## src/rtl/hazard_ctrl_if.sv

```systemverilog
// Signal bundle between the pipeline datapath and the hazard controller.
// The datapath side drives hazard sources; the controller drives the pipeline controls.
interface hazard_ctrl_if;
   logic [4:0]  id_rs1;
   logic [4:0]  id_rs2;
   logic        id_use1;
   logic        id_use2;
   logic [4:0]  ex_wreg;
   logic        ex_memread;
   logic        branch_taken;
   logic        dmem_req;
   logic        dmem_ready;
   logic        cnt_clr;

   logic        pc_keep;
   logic        ifid_keep;
   logic        id_keep;
   logic        ex_keep;
   logic        ifid_nop;
   logic        id_nop;
   logic        redirect;
   logic [15:0] stall_cnt;
   logic [15:0] flush_cnt;

   modport master (
      output id_rs1, id_rs2, id_use1, id_use2, ex_wreg, ex_memread,
             branch_taken, dmem_req, dmem_ready, cnt_clr,
      input  pc_keep, ifid_keep, id_keep, ex_keep, ifid_nop, id_nop,
             redirect, stall_cnt, flush_cnt
   );

   modport slave (
      input  id_rs1, id_rs2, id_use1, id_use2, ex_wreg, ex_memread,
             branch_taken, dmem_req, dmem_ready, cnt_clr,
      output pc_keep, ifid_keep, id_keep, ex_keep, ifid_nop, id_nop,
             redirect, stall_cnt, flush_cnt
   );
endinterface

```

## src/rtl/hazard_ctrl.sv

```systemverilog
// Pipeline hazard controller: memory stall, branch flush and load-use stall,
// with saturating stall/flush performance counters.
module hazard_ctrl #(
   parameter int unsigned FLUSH_CYCLES = 1
) (
   input  logic          clk,
   input  logic          rst,
   hazard_ctrl_if.slave  hz
);

   typedef enum logic [1:0] {
      RUN      = 2'd0,
      MEM_WAIT = 2'd1,
      FLUSH    = 2'd2
   } state_t;

   localparam logic [1:0] FLUSH_LOAD = 2'(FLUSH_CYCLES - 1);
   localparam logic [15:0] CNT_MAX   = 16'hFFFF;

   state_t      state_q, state_d;
   logic        pending_q, pending_d;
   logic [1:0]  fcnt_q, fcnt_d;
   logic [15:0] stall_cnt_q, stall_cnt_d;
   logic [15:0] flush_cnt_q, flush_cnt_d;

   logic        mem_stall;
   logic        load_use;
   logic        pc_keep, ifid_keep, id_keep, ex_keep;
   logic        ifid_nop, id_nop, redirect;

   // Once waiting, only dmem_ready releases the pipeline.
   assign mem_stall = (state_q == MEM_WAIT) ? !hz.dmem_ready
                                            : (hz.dmem_req && !hz.dmem_ready);

   assign load_use = hz.ex_memread && (hz.ex_wreg != 5'd0) &&
                     ((hz.id_use1 && (hz.id_rs1 == hz.ex_wreg)) ||
                      (hz.id_use2 && (hz.id_rs2 == hz.ex_wreg)));

   always_comb begin
      // NOTE: every signal driven here gets a default first so no path infers a latch.
      state_d   = state_q;
      pending_d = pending_q;
      fcnt_d    = fcnt_q;
      pc_keep   = 1'b0;
      ifid_keep = 1'b0;
      id_keep   = 1'b0;
      ex_keep   = 1'b0;
      ifid_nop  = 1'b0;
      id_nop    = 1'b0;
      redirect  = 1'b0;

      if (rst) begin
         ifid_nop  = 1'b1;
         id_nop    = 1'b1;
         state_d   = RUN;
         pending_d = 1'b0;
         fcnt_d    = 2'd0;
      end else if (mem_stall) begin
         pc_keep   = 1'b1;
         ifid_keep = 1'b1;
         id_keep   = 1'b1;
         ex_keep   = 1'b1;
         pending_d = pending_q || hz.branch_taken;
         state_d   = MEM_WAIT;
      end else if (state_q == MEM_WAIT) begin
         // Release cycle: an owed branch is redirected in the following FLUSH cycle.
         pending_d = pending_q || hz.branch_taken;
         state_d   = (pending_q || hz.branch_taken) ? FLUSH : RUN;
      end else if (hz.branch_taken || pending_q) begin
         redirect  = 1'b1;
         ifid_nop  = 1'b1;
         id_nop    = 1'b1;
         pending_d = 1'b0;
         fcnt_d    = FLUSH_LOAD;
         state_d   = (FLUSH_CYCLES > 1) ? FLUSH : RUN;
      end else if (state_q == FLUSH) begin
         ifid_nop = 1'b1;
         fcnt_d   = (fcnt_q != 2'd0) ? fcnt_q - 2'd1 : 2'd0;
         state_d  = (fcnt_q <= 2'd1) ? RUN : FLUSH;
      end else if (load_use) begin
         pc_keep   = 1'b1;
         ifid_keep = 1'b1;
         id_nop    = 1'b1;
      end

      if (hz.cnt_clr) begin
         stall_cnt_d = 16'd0;
         flush_cnt_d = 16'd0;
      end else begin
         stall_cnt_d = (pc_keep && stall_cnt_q != CNT_MAX) ? stall_cnt_q + 16'd1 : stall_cnt_q;
         flush_cnt_d = (redirect && flush_cnt_q != CNT_MAX) ? flush_cnt_q + 16'd1 : flush_cnt_q;
      end
   end

   // NOTE: sequential state uses non-blocking assignments so all flops update together.
   always_ff @(posedge clk) begin
      if (rst) begin
         state_q     <= RUN;
         pending_q   <= 1'b0;
         fcnt_q      <= 2'd0;
         stall_cnt_q <= 16'd0;
         flush_cnt_q <= 16'd0;
      end else begin
         state_q     <= state_d;
         pending_q   <= pending_d;
         fcnt_q      <= fcnt_d;
         stall_cnt_q <= stall_cnt_d;
         flush_cnt_q <= flush_cnt_d;
      end
   end

   assign hz.pc_keep   = pc_keep;
   assign hz.ifid_keep = ifid_keep;
   assign hz.id_keep   = id_keep;
   assign hz.ex_keep   = ex_keep;
   assign hz.ifid_nop  = ifid_nop;
   assign hz.id_nop    = id_nop;
   assign hz.redirect  = redirect;
   assign hz.stall_cnt = stall_cnt_q;
   assign hz.flush_cnt = flush_cnt_q;

endmodule
```

## src/flat_wrapper.sv

```systemverilog
// flat-port wrapper written by rule: the top's interface ports become plain ports
module hazard_ctrl_flat 
#(
   parameter int unsigned FLUSH_CYCLES = 1
)
  (clk, rst, hz_id_rs1, hz_id_rs2, hz_id_use1, hz_id_use2, hz_ex_wreg, hz_ex_memread, hz_branch_taken, hz_dmem_req, hz_dmem_ready, hz_cnt_clr, hz_pc_keep, hz_ifid_keep, hz_id_keep, hz_ex_keep, hz_ifid_nop, hz_id_nop, hz_redirect, hz_stall_cnt, hz_flush_cnt);
  hazard_ctrl_if hz_i ();
  input  logic clk;
  input  logic rst;
  input wire logic [$bits(hz_i.id_rs1)-1:0] hz_id_rs1;
  input wire logic [$bits(hz_i.id_rs2)-1:0] hz_id_rs2;
  input wire logic [$bits(hz_i.id_use1)-1:0] hz_id_use1;
  input wire logic [$bits(hz_i.id_use2)-1:0] hz_id_use2;
  input wire logic [$bits(hz_i.ex_wreg)-1:0] hz_ex_wreg;
  input wire logic [$bits(hz_i.ex_memread)-1:0] hz_ex_memread;
  input wire logic [$bits(hz_i.branch_taken)-1:0] hz_branch_taken;
  input wire logic [$bits(hz_i.dmem_req)-1:0] hz_dmem_req;
  input wire logic [$bits(hz_i.dmem_ready)-1:0] hz_dmem_ready;
  input wire logic [$bits(hz_i.cnt_clr)-1:0] hz_cnt_clr;
  output wire logic [$bits(hz_i.pc_keep)-1:0] hz_pc_keep;
  output wire logic [$bits(hz_i.ifid_keep)-1:0] hz_ifid_keep;
  output wire logic [$bits(hz_i.id_keep)-1:0] hz_id_keep;
  output wire logic [$bits(hz_i.ex_keep)-1:0] hz_ex_keep;
  output wire logic [$bits(hz_i.ifid_nop)-1:0] hz_ifid_nop;
  output wire logic [$bits(hz_i.id_nop)-1:0] hz_id_nop;
  output wire logic [$bits(hz_i.redirect)-1:0] hz_redirect;
  output wire logic [$bits(hz_i.stall_cnt)-1:0] hz_stall_cnt;
  output wire logic [$bits(hz_i.flush_cnt)-1:0] hz_flush_cnt;
  assign hz_i.id_rs1 = hz_id_rs1;
  assign hz_i.id_rs2 = hz_id_rs2;
  assign hz_i.id_use1 = hz_id_use1;
  assign hz_i.id_use2 = hz_id_use2;
  assign hz_i.ex_wreg = hz_ex_wreg;
  assign hz_i.ex_memread = hz_ex_memread;
  assign hz_i.branch_taken = hz_branch_taken;
  assign hz_i.dmem_req = hz_dmem_req;
  assign hz_i.dmem_ready = hz_dmem_ready;
  assign hz_i.cnt_clr = hz_cnt_clr;
  assign hz_pc_keep = hz_i.pc_keep;
  assign hz_ifid_keep = hz_i.ifid_keep;
  assign hz_id_keep = hz_i.id_keep;
  assign hz_ex_keep = hz_i.ex_keep;
  assign hz_ifid_nop = hz_i.ifid_nop;
  assign hz_id_nop = hz_i.id_nop;
  assign hz_redirect = hz_i.redirect;
  assign hz_stall_cnt = hz_i.stall_cnt;
  assign hz_flush_cnt = hz_i.flush_cnt;
  hazard_ctrl #(.FLUSH_CYCLES(FLUSH_CYCLES)) u_core (.clk(clk), .rst(rst), .hz(hz_i));
endmodule
```

## config.mk

```make
export PLATFORM = asap7
export DESIGN_NAME = hazard_ctrl_flat
export DESIGN_NICKNAME = d
export VERILOG_FILES = /design/src/rtl/hazard_ctrl_if.sv /design/src/rtl/hazard_ctrl.sv /design/src/flat_wrapper.sv
export SDC_FILE = /design/constraint.sdc
export NUM_CORES = 1
export LEC_CHECK = 0
export ABC_AREA = 1
export ABC_CLOCK_PERIOD_IN_PS = 410
export BUFFER_PORTS_ARGS = -buffer_cell BUFx4_ASAP7_75t_R
export CAP_MARGIN = 20
export CELL_PAD_IN_SITES_DETAIL_PLACEMENT = 1
export CELL_PAD_IN_SITES_GLOBAL_PLACEMENT = 1
export CORE_ASPECT_RATIO = 1.25
export CORE_MARGIN = 2
export CORE_UTILIZATION = 30
export CORNER = TC
export DETAILED_ROUTE_END_ITERATION = 6
export GPL_TIMING_DRIVEN = 0
export PLACE_DENSITY_LB_ADDON = 0.08
export SETUP_SLACK_MARGIN = 20.0
export SKIP_CTS_REPAIR_TIMING = 1
export SLEW_MARGIN = 20
export SYNTH_ARGS = -nofsm -noshare
export SYNTH_HDL_FRONTEND = slang
export SYNTH_SLANG_ARGS = --single-unit
```

## constraint.sdc

```tcl
# times in ps, capacitances in fF
create_clock -name clk -period 410 [get_ports clk]
set_input_delay 41 -clock clk [delete_from_list [all_inputs] [get_ports clk]]
set_output_delay 41 -clock clk [all_outputs]
set_load 2 [all_outputs]
```

## asap7_excerpts/config.mk

```make
# Some lines of asap7/config.mk
# A value set with ?= is a default, which the design's own settings replace.
export DONT_USE_CELLS          = *x1p*_ASAP7* *xp*_ASAP7*
export DONT_USE_CELLS          += SDF* ICG*
export IO_PLACER_H             ?= M4
export IO_PLACER_V             ?= M5
export PLACE_DENSITY ?= 0.60
export MIN_ROUTING_LAYER       ?= M2
export MIN_CLK_ROUTING_LAYER   ?= M4
export MAX_ROUTING_LAYER       ?= M7
```

## asap7_excerpts/tech.lef

```lef
# Some lines of asap7/lef/asap7_tech_1x_201209.lef
LAYER M1
  TYPE ROUTING ;
  DIRECTION VERTICAL ;
  PITCH 0.036 ;
  WIDTH 0.018 ;
END M1
LAYER M2
  TYPE ROUTING ;
  DIRECTION HORIZONTAL ;
  WIDTH 0.018 ;
  PITCH 0.045 0.036 ;
END M2
LAYER M3
  TYPE ROUTING ;
  DIRECTION VERTICAL ;
  PITCH 0.036 ;
  WIDTH 0.018 ;
END M3
LAYER M4
  TYPE ROUTING ;
  DIRECTION HORIZONTAL ;
  PITCH 0.048 ;
  WIDTH 0.024 ;
END M4
LAYER M5
  TYPE ROUTING ;
  DIRECTION VERTICAL ;
  PITCH 0.048 ;
  WIDTH 0.024 ;
END M5
LAYER M6
  TYPE ROUTING ;
  DIRECTION HORIZONTAL ;
  PITCH 0.064 ;
  WIDTH 0.032 ;
END M6
LAYER M7
  TYPE ROUTING ;
  DIRECTION VERTICAL ;
  PITCH 0.064 ;
  WIDTH 0.032 ;
  TYPE ROUTING ;
  DIRECTION VERTICAL ;
END M7
# Some lines of asap7/lef/asap7sc7p5t_28_R_1x_220121a.lef
SITE asap7sc7p5t
  CLASS CORE ;
  SIZE 0.054 BY 0.270 ;
END asap7sc7p5t
```

## asap7_excerpts/setRC.tcl

```tcl
# Some lines of asap7/setRC.tcl
# Resistance in kohm and capacitance in fF, per um of wire. Final timing uses extracted values instead.
set_layer_rc -layer M2 -resistance 4.62311E-02 -capacitance 1.84542E-01
set_layer_rc -layer M3 -resistance 3.63251E-02 -capacitance 1.53955E-01
set_layer_rc -layer M4 -resistance 2.03083E-02 -capacitance 1.89434E-01
set_layer_rc -layer M5 -resistance 1.93005E-02 -capacitance 1.71593E-01
set_layer_rc -layer M6 -resistance 1.18619E-02 -capacitance 1.76146E-01
set_layer_rc -layer M7 -resistance 1.25311E-02 -capacitance 1.47030E-01
set_wire_rc -signal -resistance 3.23151E-02 -capacitance 1.73323E-01
set_wire_rc -clock -resistance 5.13971E-02 -capacitance 1.44549E-01
```

## asap7_excerpts/cells.lib

```liberty
/* An excerpt, not the whole library; the values are those that the flow read. Cells: for some kinds
   of gate, the type with the most total area after synthesis. It also covers part of the worst
   setup path after synthesis. Delay tables are given for some arcs of that path, cut to the rows
   and columns near its slews and loads. Where several tables fit an arc's edges, the slowest sets
   its delay; tables that set no delay on this path are left out. Further tables are examples, with
   their first few index points only. All files have the units and conditions of the first. Other
   cells, attributes and tables are omitted. */
/* asap7/lib/NLDM/asap7sc7p5t_AO_RVT_TT_nldm_211120.lib.gz */
library (asap7sc7p5t_AO_RVT_TT_nldm_211120) {
  delay_model : table_lookup;
  capacitive_load_unit (1,ff);
  leakage_power_unit : "1pW";
  time_unit : "1ps";
  voltage_unit : "1V";
  input_threshold_pct_fall : 50;
  input_threshold_pct_rise : 50;
  nom_temperature : 25;
  nom_voltage : 0.7;
  output_threshold_pct_fall : 50;
  output_threshold_pct_rise : 50;
  slew_lower_threshold_pct_fall : 10;
  slew_lower_threshold_pct_rise : 10;
  slew_upper_threshold_pct_fall : 90;
  slew_upper_threshold_pct_rise : 90;
  operating_conditions (PVT_0P7V_25C) {
    process : 1;
    temperature : 25;
    voltage : 0.7;
  }
  lu_table_template (delay_template_7x7_x1) {
    variable_1 : input_net_transition;
    variable_2 : total_output_net_capacitance;
  }
  cell (AOI21x1_ASAP7_75t_R) {
    area : 0.11664;
    leakage_power () {
      value : 126.959;
    }
    pin (Y) {
      direction : output;
      function : "(!A1 * !B) + (!A2 * !B)";
      timing () {
        related_pin : "B";
        timing_sense : negative_unate;
        timing_type : combinational;
        when : "(A1 * !A2)";
        cell_rise (delay_template_7x7_x1) {
          index_1 ("20, 40");
          index_2 ("2.88, 5.76, 11.52");
          values ( \
            "23.5692, 34.8207, 57.2122", \
            "30.0869, 41.5055, 63.7484" \
          );
        }
      }
    }
    pin (A1) {
      direction : input;
      capacitance : 1.11252;
      rise_capacitance : 1.09883;
      fall_capacitance : 1.11252;
    }
    pin (A2) {
      direction : input;
      capacitance : 0.963289;
      rise_capacitance : 0.963289;
      fall_capacitance : 0.962465;
    }
    pin (B) {
      direction : input;
      capacitance : 1.13437;
      rise_capacitance : 1.13437;
      fall_capacitance : 1.1324;
    }
  }
}
/* asap7/lib/NLDM/asap7sc7p5t_INVBUF_RVT_TT_nldm_220122.lib.gz */
library (asap7sc7p5t_INVBUF_RVT_TT_nldm_211120) {
  lu_table_template (delay_template_7x7_x1) {
    variable_1 : input_net_transition;
    variable_2 : total_output_net_capacitance;
  }
  cell (BUFx4f_ASAP7_75t_R) {
    area : 0.11664;
    pin (Y) {
      direction : output;
      function : "A";
      timing () {
        related_pin : "A";
        timing_sense : positive_unate;
        timing_type : combinational;
        cell_rise (delay_template_7x7_x1) {
          index_1 ("20, 40, 80, 160");
          index_2 ("5.76, 11.52");
          values ( \
            "24.7324, 30.7449", \
            "29.9432, 36.0322", \
            "37.0291, 43.1207", \
            "46.5613, 52.7835" \
          );
        }
      }
    }
    pin (A) {
      direction : input;
      capacitance : 1.00419;
      rise_capacitance : 1.00419;
      fall_capacitance : 1.00375;
    }
  }
}
/* asap7/lib/NLDM/asap7sc7p5t_OA_RVT_TT_nldm_211120.lib.gz */
library (asap7sc7p5t_OA_RVT_TT_nldm_211120) {
  cell (OAI21x1_ASAP7_75t_R) {
    area : 0.11664;
    leakage_power () {
      value : 140.085;
    }
    pin (Y) {
      direction : output;
      function : "(!A1 * !A2) + (!B)";
    }
    pin (A1) {
      direction : input;
      capacitance : 1.1124;
      rise_capacitance : 1.1124;
      fall_capacitance : 1.09705;
    }
    pin (A2) {
      direction : input;
      capacitance : 0.952497;
      rise_capacitance : 0.952497;
      fall_capacitance : 0.952422;
    }
    pin (B) {
      direction : input;
      capacitance : 1.25069;
      rise_capacitance : 1.24855;
      fall_capacitance : 1.25069;
    }
  }
}
/* asap7/lib/NLDM/asap7sc7p5t_SEQ_RVT_TT_nldm_220123.lib */
library (asap7sc7p5t_SEQ_RVT_TT_nldm_220123) {
  lu_table_template (delay_template_7x7) {
    variable_1 : input_net_transition;
    variable_2 : total_output_net_capacitance;
  }
  power_lut_template (passive_power_template_7x1) {
    variable_1 : input_transition_time;
  }
  cell (DFFHQNx1_ASAP7_75t_R) {
    area : 0.2916;
    leakage_power () {
      value : 229.737;
    }
    pin (QN) {
      direction : output;
      function : "IQN";
      timing () {
        related_pin : "CLK";
        timing_sense : non_unate;
        timing_type : rising_edge;
        cell_rise (delay_template_7x7) {
          index_1 ("5, 10");
          index_2 ("2.88, 5.76");
          values ( \
            "59.6949, 73.0025", \
            "61.4278, 74.7336" \
          );
        }
      }
    }
    pin (CLK) {
      direction : input;
      capacitance : 0.474736;
      rise_capacitance : 0.474467;
      fall_capacitance : 0.474736;
      internal_power () {
        when : "(!D * !QN)";
        fall_power (passive_power_template_7x1) {
          index_1 ("5, 10, 20");
          values ( \
            "0.573837, 0.570405, 0.564506" \
          );
        }
      }
    }
    pin (D) {
      direction : input;
      capacitance : 0.558822;
      rise_capacitance : 0.558822;
      fall_capacitance : 0.555706;
    }
    ff (IQN,IQNN) {
      clocked_on : "CLK";
      next_state : "!D";
    }
  }
}
/* asap7/lib/NLDM/asap7sc7p5t_SIMPLE_RVT_TT_nldm_211120.lib.gz */
library (asap7sc7p5t_SIMPLE_RVT_TT_nldm_211120) {
  lu_table_template (delay_template_7x7_x1) {
    variable_1 : input_net_transition;
    variable_2 : total_output_net_capacitance;
  }
  power_lut_template (power_template_7x7_x1) {
    variable_1 : input_transition_time;
    variable_2 : total_output_net_capacitance;
  }
  cell (AND3x2_ASAP7_75t_R) {
    area : 0.10206;
    pin (Y) {
      direction : output;
      function : "(A * B * C)";
      timing () {
        related_pin : "A";
        timing_sense : positive_unate;
        timing_type : combinational;
        cell_fall (delay_template_7x7_x1) {
          index_1 ("10, 20, 40");
          index_2 ("2.88, 5.76");
          values ( \
            "21.0915, 26.1966", \
            "24.5853, 29.6559", \
            "30.462, 35.7047" \
          );
        }
      }
    }
    pin (A) {
      direction : input;
      capacitance : 0.590458;
      rise_capacitance : 0.589166;
      fall_capacitance : 0.590458;
    }
    pin (B) {
      direction : input;
      capacitance : 0.550805;
      rise_capacitance : 0.550805;
      fall_capacitance : 0.539369;
    }
    pin (C) {
      direction : input;
      capacitance : 0.584114;
      rise_capacitance : 0.584114;
      fall_capacitance : 0.571866;
    }
  }
  cell (NAND2x1_ASAP7_75t_R) {
    area : 0.08748;
    leakage_power () {
      value : 91.2355;
    }
    pin (Y) {
      direction : output;
      function : "(!A) + (!B)";
      timing () {
        related_pin : "B";
        timing_sense : negative_unate;
        timing_type : combinational;
        cell_fall (delay_template_7x7_x1) {
          index_1 ("20, 40, 80");
          index_2 ("0.72, 1.44");
          values ( \
            "10.2158, 13.1088", \
            "12.9037, 16.8992", \
            "15.9811, 21.3879" \
          );
        }
      }
    }
    pin (A) {
      direction : input;
      capacitance : 0.990183;
      rise_capacitance : 0.990183;
      fall_capacitance : 0.953971;
    }
    pin (B) {
      direction : input;
      capacitance : 0.990331;
      rise_capacitance : 0.988843;
      fall_capacitance : 0.990331;
    }
  }
  cell (NOR2x1_ASAP7_75t_R) {
    area : 0.08748;
    pin (Y) {
      direction : output;
      function : "(!A * !B)";
      timing () {
        related_pin : "A";
        timing_sense : negative_unate;
        timing_type : combinational;
        cell_fall (delay_template_7x7_x1) {
          index_1 ("40, 80");
          index_2 ("1.44, 2.88");
          values ( \
            "21.9899, 28.065", \
            "29.4085, 37.7984" \
          );
        }
      }
    }
    pin (A) {
      direction : input;
      capacitance : 1.00136;
      rise_capacitance : 0.963743;
      fall_capacitance : 1.00136;
    }
    pin (B) {
      direction : input;
      capacitance : 1.01718;
      rise_capacitance : 1.01718;
      fall_capacitance : 1.01471;
    }
  }
  cell (NOR2x2_ASAP7_75t_R) {
    area : 0.1458;
    pin (Y) {
      direction : output;
      function : "(!A * !B)";
      timing () {
        related_pin : "B";
        timing_sense : negative_unate;
        timing_type : combinational;
        cell_fall (delay_template_7x7_x1) {
          index_1 ("10, 20, 40, 80");
          index_2 ("2.88, 5.76, 11.52, 23.04");
          values ( \
            "11.6296, 16.5004, 25.9813, 44.7766", \
            "14.945, 20.0166, 29.4381, 48.2054", \
            "19.7415, 26.3428, 36.6075, 55.2911", \
            "26.1443, 35.2838, 48.8873, 69.9344" \
          );
        }
      }
    }
    pin (A) {
      direction : input;
      capacitance : 1.93079;
      rise_capacitance : 1.86264;
      fall_capacitance : 1.93079;
    }
    pin (B) {
      direction : input;
      capacitance : 2.05083;
      rise_capacitance : 2.05083;
      fall_capacitance : 2.04352;
    }
  }
  cell (XOR2x2_ASAP7_75t_R) {
    area : 0.16038;
    leakage_power () {
      value : 239.295;
    }
    pin (Y) {
      direction : output;
      function : "(A * !B) + (!A * B)";
      internal_power () {
        related_pin : "B";
        when : "!A";
        rise_power (power_template_7x7_x1) {
          index_1 ("5, 10, 20");
          index_2 ("1.44, 2.88");
          values ( \
            "0.198059, 0.204253", \
            "0.195256, 0.201792", \
            "0.192468, 0.198288" \
          );
        }
      }
    }
    pin (A) {
      direction : input;
      capacitance : 0.920837;
      rise_capacitance : 0.839147;
      fall_capacitance : 0.920837;
    }
    pin (B) {
      direction : input;
      capacitance : 0.972031;
      rise_capacitance : 0.972031;
      fall_capacitance : 0.964337;
    }
  }
}
```

* The excerpt's cells in the synthesized netlist
** Instances and area
- DFFHQNx1 :: count 37, area 10.789 µm²
- XOR2x2 :: count 32, area 5.132 µm²
- AOI21x1 :: count 36, area 4.199 µm²
- OAI21x1 :: count 33, area 3.849 µm²
- NAND2x1 :: count 43, area 3.762 µm²
- NOR2x1 :: count 24, area 2.100 µm²
- NOR2x2 :: count 2, area 0.292 µm²
- BUFx4f :: count 2, area 0.233 µm²
- AND3x2 :: count 1, area 0.102 µm²
- other types (16) :: count 108, area 8.325 µm²
- all cells :: count 318, area 38.783 µm²

* Slew, load and delay along the worst setup path after synthesis
OpenSTA, ideal clock, no wires.
** Launch
- Path type :: register to register
- Clock arrival at the launching flip-flop :: 0.0 ps
** Arcs
- DFFHQNx1 :: timing arc CLK -> QN, transitions rise -> rise, input transition 0.0 ps, fanout 4, output load 3.41 fF, cell delay 60.4 ps, arrival at the output 60.4 ps
- NOR2x1 :: timing arc A -> Y, transitions rise -> fall, input transition 41.5 ps, fanout 4, output load 2.63 fF, cell delay 27.4 ps, arrival at the output 87.8 ps
- AND3x2 :: timing arc A -> Y, transitions fall -> fall, input transition 29.5 ps, fanout 3, output load 3.95 fF, cell delay 29.3 ps, arrival at the output 117.1 ps
- NAND2x2 :: timing arc B -> Y, transitions fall -> rise, input transition 17.3 ps, fanout 4, output load 5.22 fF, cell delay 20.8 ps, arrival at the output 137.8 ps
- NOR2x2 :: timing arc B -> Y, transitions rise -> fall, input transition 31.3 ps, fanout 4, output load 4.50 fF, cell delay 21.0 ps, arrival at the output 158.8 ps
- NAND2x2 :: timing arc B -> Y, transitions fall -> rise, input transition 26.5 ps, fanout 4, output load 4.95 fF, cell delay 23.4 ps, arrival at the output 182.2 ps
- NOR2x2 :: timing arc B -> Y, transitions rise -> fall, input transition 29.0 ps, fanout 7, output load 7.15 fF, cell delay 25.2 ps, arrival at the output 207.4 ps
- AOI21x1 :: timing arc B -> Y, transitions fall -> rise, input transition 30.8 ps, fanout 5, output load 4.96 fF, cell delay 35.3 ps, arrival at the output 242.7 ps
- BUFx4f :: timing arc A -> Y, transitions rise -> rise, input transition 51.6 ps, fanout 10, output load 9.89 fF, cell delay 36.4 ps, arrival at the output 279.0 ps
- NAND2x1 :: timing arc B -> Y, transitions rise -> fall, input transition 26.5 ps, fanout 1, output load 0.96 fF, cell delay 12.2 ps, arrival at the output 291.2 ps
- AOI21x1 :: timing arc A2 -> Y, transitions fall -> rise, input transition 14.0 ps, fanout 1, output load 0.56 fF, cell delay 11.9 ps, arrival at the output 303.1 ps
** At the end point
- Arrival time :: 303.1 ps
- Data required time :: 388.6 ps
- Slack :: 85.4 ps

==> results.md <==
- The run finished with clean final reports.
- The storage element area is 10.8 sq um.
- The leakage dissipation is 47.2 nW.
- The largest net degree at the start of global routing is 11.
- The sequential element share of the synthesized area is about 28%.
- The slowest stage of the critical path belongs to the cell DFFHQNx1_ASAP7_75t_R.
- Among all flip-flop cells after synthesis, the most frequent one is DFFHQNx1_ASAP7_75t_R.
- In the final layout, the multi-input gates occupy ~25 sq um.
- The proportion of layout cells with a drive suffix above 1 is approximately 37%.
- The data arrival time of the critical path is 324 ps.
- For the pin with the worst max-slew slack, the measured transition is 117 ps.
- The detail route stage leaves a number of antenna-violating nets equal to 0.
- The signed area change from the synthesized netlist to the final layout is 27.5%.
- After detailed routing, the total wire length is ~850 um.
- A synthesized cell averages between 0.1 and 0.15 sq um.
- The worst pin sits at a relative slew slack of between 60% and 70%.
- For this run the aggregate overflow at the end of global routing stands at 0.
- The number of unique standard cell types used by synthesis is 25.
- STA classifies the critical path startpoint as a register.
- The later-pin clock latency in the skew report is 57 ps.
- The root buffer cell is BUFx4_ASAP7_75t_R.
- The shortest clock period the worst path allows after layout is approximately 360 ps.
- The HPWL after detailed placement is between 600 and 700 um.
- The total via count after detailed routing is 2,718.
- TritonCTS built the clock tree.
- The synthesized instance count is 318.
- The final critical path takes up between 80% and 90% of the cycle.
- Across the routed clock network, the largest skew measured is roughly 3.2 ps.
- The iteration-0 DRC count of the detailed router is 43.
- The buffer depth of the longest clock path is 2.
- Leaving out fill and tap cells, the most frequent cells in the layout are 67 x BUFx4_ASAP7_75t_R, 46 x INVx1_ASAP7_75t_R, 43 x NAND2x1_ASAP7_75t_R.
- The average detailed-routed wire length per instance is 1.75 um.
- The placement row count is 46.
- Once layout is complete, the utilization of the core stands at 39.4%.
- The number of failing hold endpoints at the final stage is 0.
- The die covers 237 sq um.
- Counting flops and latches in the post-synthesis netlist gives 37.
- The first global-routing pass estimated ~1.4 mm of wire.
- The cell area that synthesis handed to floorplanning was around 39 sq um.
- Fill cells in the final layout number 833.
- The number of buffers and inverters on the critical path is 5.
- The max-capacitance violation count is 0.
- In this run the worst path has a maximum fanout of 7.
- The number of antenna diodes in the final layout is 0.
- The remaining design rule violation count is 0.
- After floorplanning, the core was sized to cover 125 sq um.
- The layout net count is 421.
- The cell area reported after detailed placement is 47.8 sq um.
- The nature of the critical path endpoint is an output pin.
- The vertical extent of the die is 16.7 um.
- The number of clock buffers inserted by TritonCTS is 5.
- The via count of the first global-routing pass is 2,834.
- Static timing analysis puts the maximum clock frequency at roughly 2700 MHz.
- The effective utilization at floorplan is 30.9%.
- Leaving out fill and tap cells, the most frequent cell in the layout is BUFx4_ASAP7_75t_R.
- Adding up every negative setup slack in the final design gives 0 ps.
- The number of primary I/O pins is 63.
- The cell area power density is roughly 4300 nW/um^2.
- In the routed layout, each cell is associated on average with a via count of 5.56.
- The cell family with the largest share of critical-path delay is buffers and inverters.
- The number of warnings issued by yosys is 1.
- In this run the horizontal extent of the chip is about 14 um.
- The number of port buffers is between 60 and 70.
- The required time reported for the critical path endpoint is between 300 and 400 ps.
- In the synthesized netlist the async set-or-reset flop fraction comes to 0%.
- The final standard cell area without fillers is 49.4 sq um.
- The largest single stage delay on the critical path is 60 ps.
- The number of nets handed over by synthesis was 342.
- Clock-pin slew was measured on the worst setup and hold paths at 22 ps.
- Walking the worst path, the cells encountered are INVx2 -> NAND2x1 -> NAND2x1 -> INVx1 -> OA211x2 -> AOI21x1 -> INVx2 -> BUFx2 -> BUFx4.
- The critical path is of the register to output pin type.
- The global-route usage over all layers is 4.64%.
- The number of setup violations in the final report is 0.
- VDD sags by at most 1.47 mV.
- The pre-antenna-repair detailed-routing pass consisted of 2 iterations.
- The CTS H-tree depth is 2.
- The final-report max-slew violation count is 0.
- The TritonCTS sink count is 37.
- Setup repair after global routing left no endpoint under its margin.
- At the end of routability-driven placement, the weighted congestion stood at 0.528.
- The worst min-delay path category is input port to register.
tightest hold or removal path, delay by kind of cell:
kind	cells	cell delay (ps)
AO/OA/AOI/OAI	1	9
buffers and inverters	2	37
routing by layer:
metal / wire, um / track usage [%] / up-vias
M7: 0 / 0 / -
M6: 0 / 0 / 0
M5: 37 / 1.70 / 0
M4: 74 / 2.46 / 36
M3: 414 / 9.19 / 99
M2: 328 / 9.25 / 1429
M1: - / - / 1154
sequential cells by signal (all words and copies together), names as in the netlist:
register and count:
u_core.pending_q 1, u_core.hz.flush_cnt 16, u_core.state_q 2, u_core.hz.stall_cnt 16, u_core.fcnt_q 2
kinds of logic after synthesis:
group                     Yosys count  synth area share (%)
AOI/OAI and AO/OA                  81                  23.7
xor gates and xnor gates           32                  13.2
buffers and inverters              65                  8.91
DFF                                37                  27.8
and+or+nand+nor                   103                  26.3
metrics by stage:
step / setup slack [ps] / cells / total power, mW / hold slack [ps]
after floorplan: 85.4 / 318 / 0.136 / 37.6
after global placement: 50.5 / 472 / 0.148 / 58.7
after detailed placement: 49.7 / 472 / 0.148 / 59.0
after CTS: 0.674 / 479 / 0.212 / -0.756
after global routing: 28.5 / 489 / 0.218 / 14.4
final: 45.0 / 489 / 0.211 / 17.2
synth_stat cells (4+ instances only):
| cell | count | share of area (%) |
|---|---|---|
| AND2x2_ASAP7_75t_R | 6 | 1.4 |
| AND3x1_ASAP7_75t_R | 8 | 1.8 |
| AO21x1_ASAP7_75t_R | 8 | 1.8 |
| AOI21x1_ASAP7_75t_R | 36 | 11 |
| BUFx2_ASAP7_75t_R | 8 | 1.5 |
| DFFHQNx1_ASAP7_75t_R | 37 | 28 |
| INVx1_ASAP7_75t_R | 48 | 5.4 |
| INVx2_ASAP7_75t_R | 4 | 0.60 |
| NAND2x1_ASAP7_75t_R | 43 | 9.7 |
| NAND3x1_ASAP7_75t_R | 8 | 3.3 |
| NOR2x1_ASAP7_75t_R | 24 | 5.4 |
| NOR3x1_ASAP7_75t_R | 5 | 2.1 |
| OAI21x1_ASAP7_75t_R | 33 | 9.9 |
| XOR2x2_ASAP7_75t_R | 32 | 13 |
report_power, final:
| group | switching (mW) | internal, mW | leakage (nW) |
|---|---|---|---|
| sequential | 0.000716 | 0.107 | 8.11 |
| clock | 0.0365 | 0.0290 | 0.801 |
| combinational | 0.0188 | 0.0183 | 38.3 |
path summary, 6_finish.rpt:
check | slack (ps) | cells after the start | from | to
max | 45 | 9 | u_core.state_q[1] | hz_pc_keep
min | 17 | 3 | rst | u_core.state_q[0]
max reg2reg | 54 | 10 | u_core.hz.stall_cnt[0] | u_core.hz.stall_cnt[12]
min reg2reg | 58 | 1 | u_core.hz.stall_cnt[15] | u_core.hz.stall_cnt[15]
area by class of cell:
cell class,count,area share (%)
multi-input combinational,216,49.6
buffer,12,2.12
timing repair buffer,72,14.7
tap,92,5.43
clock buffer,7,1.42
sequential,37,21.8
inverter,53,4.92
Power figures use the tool's default switching activity.
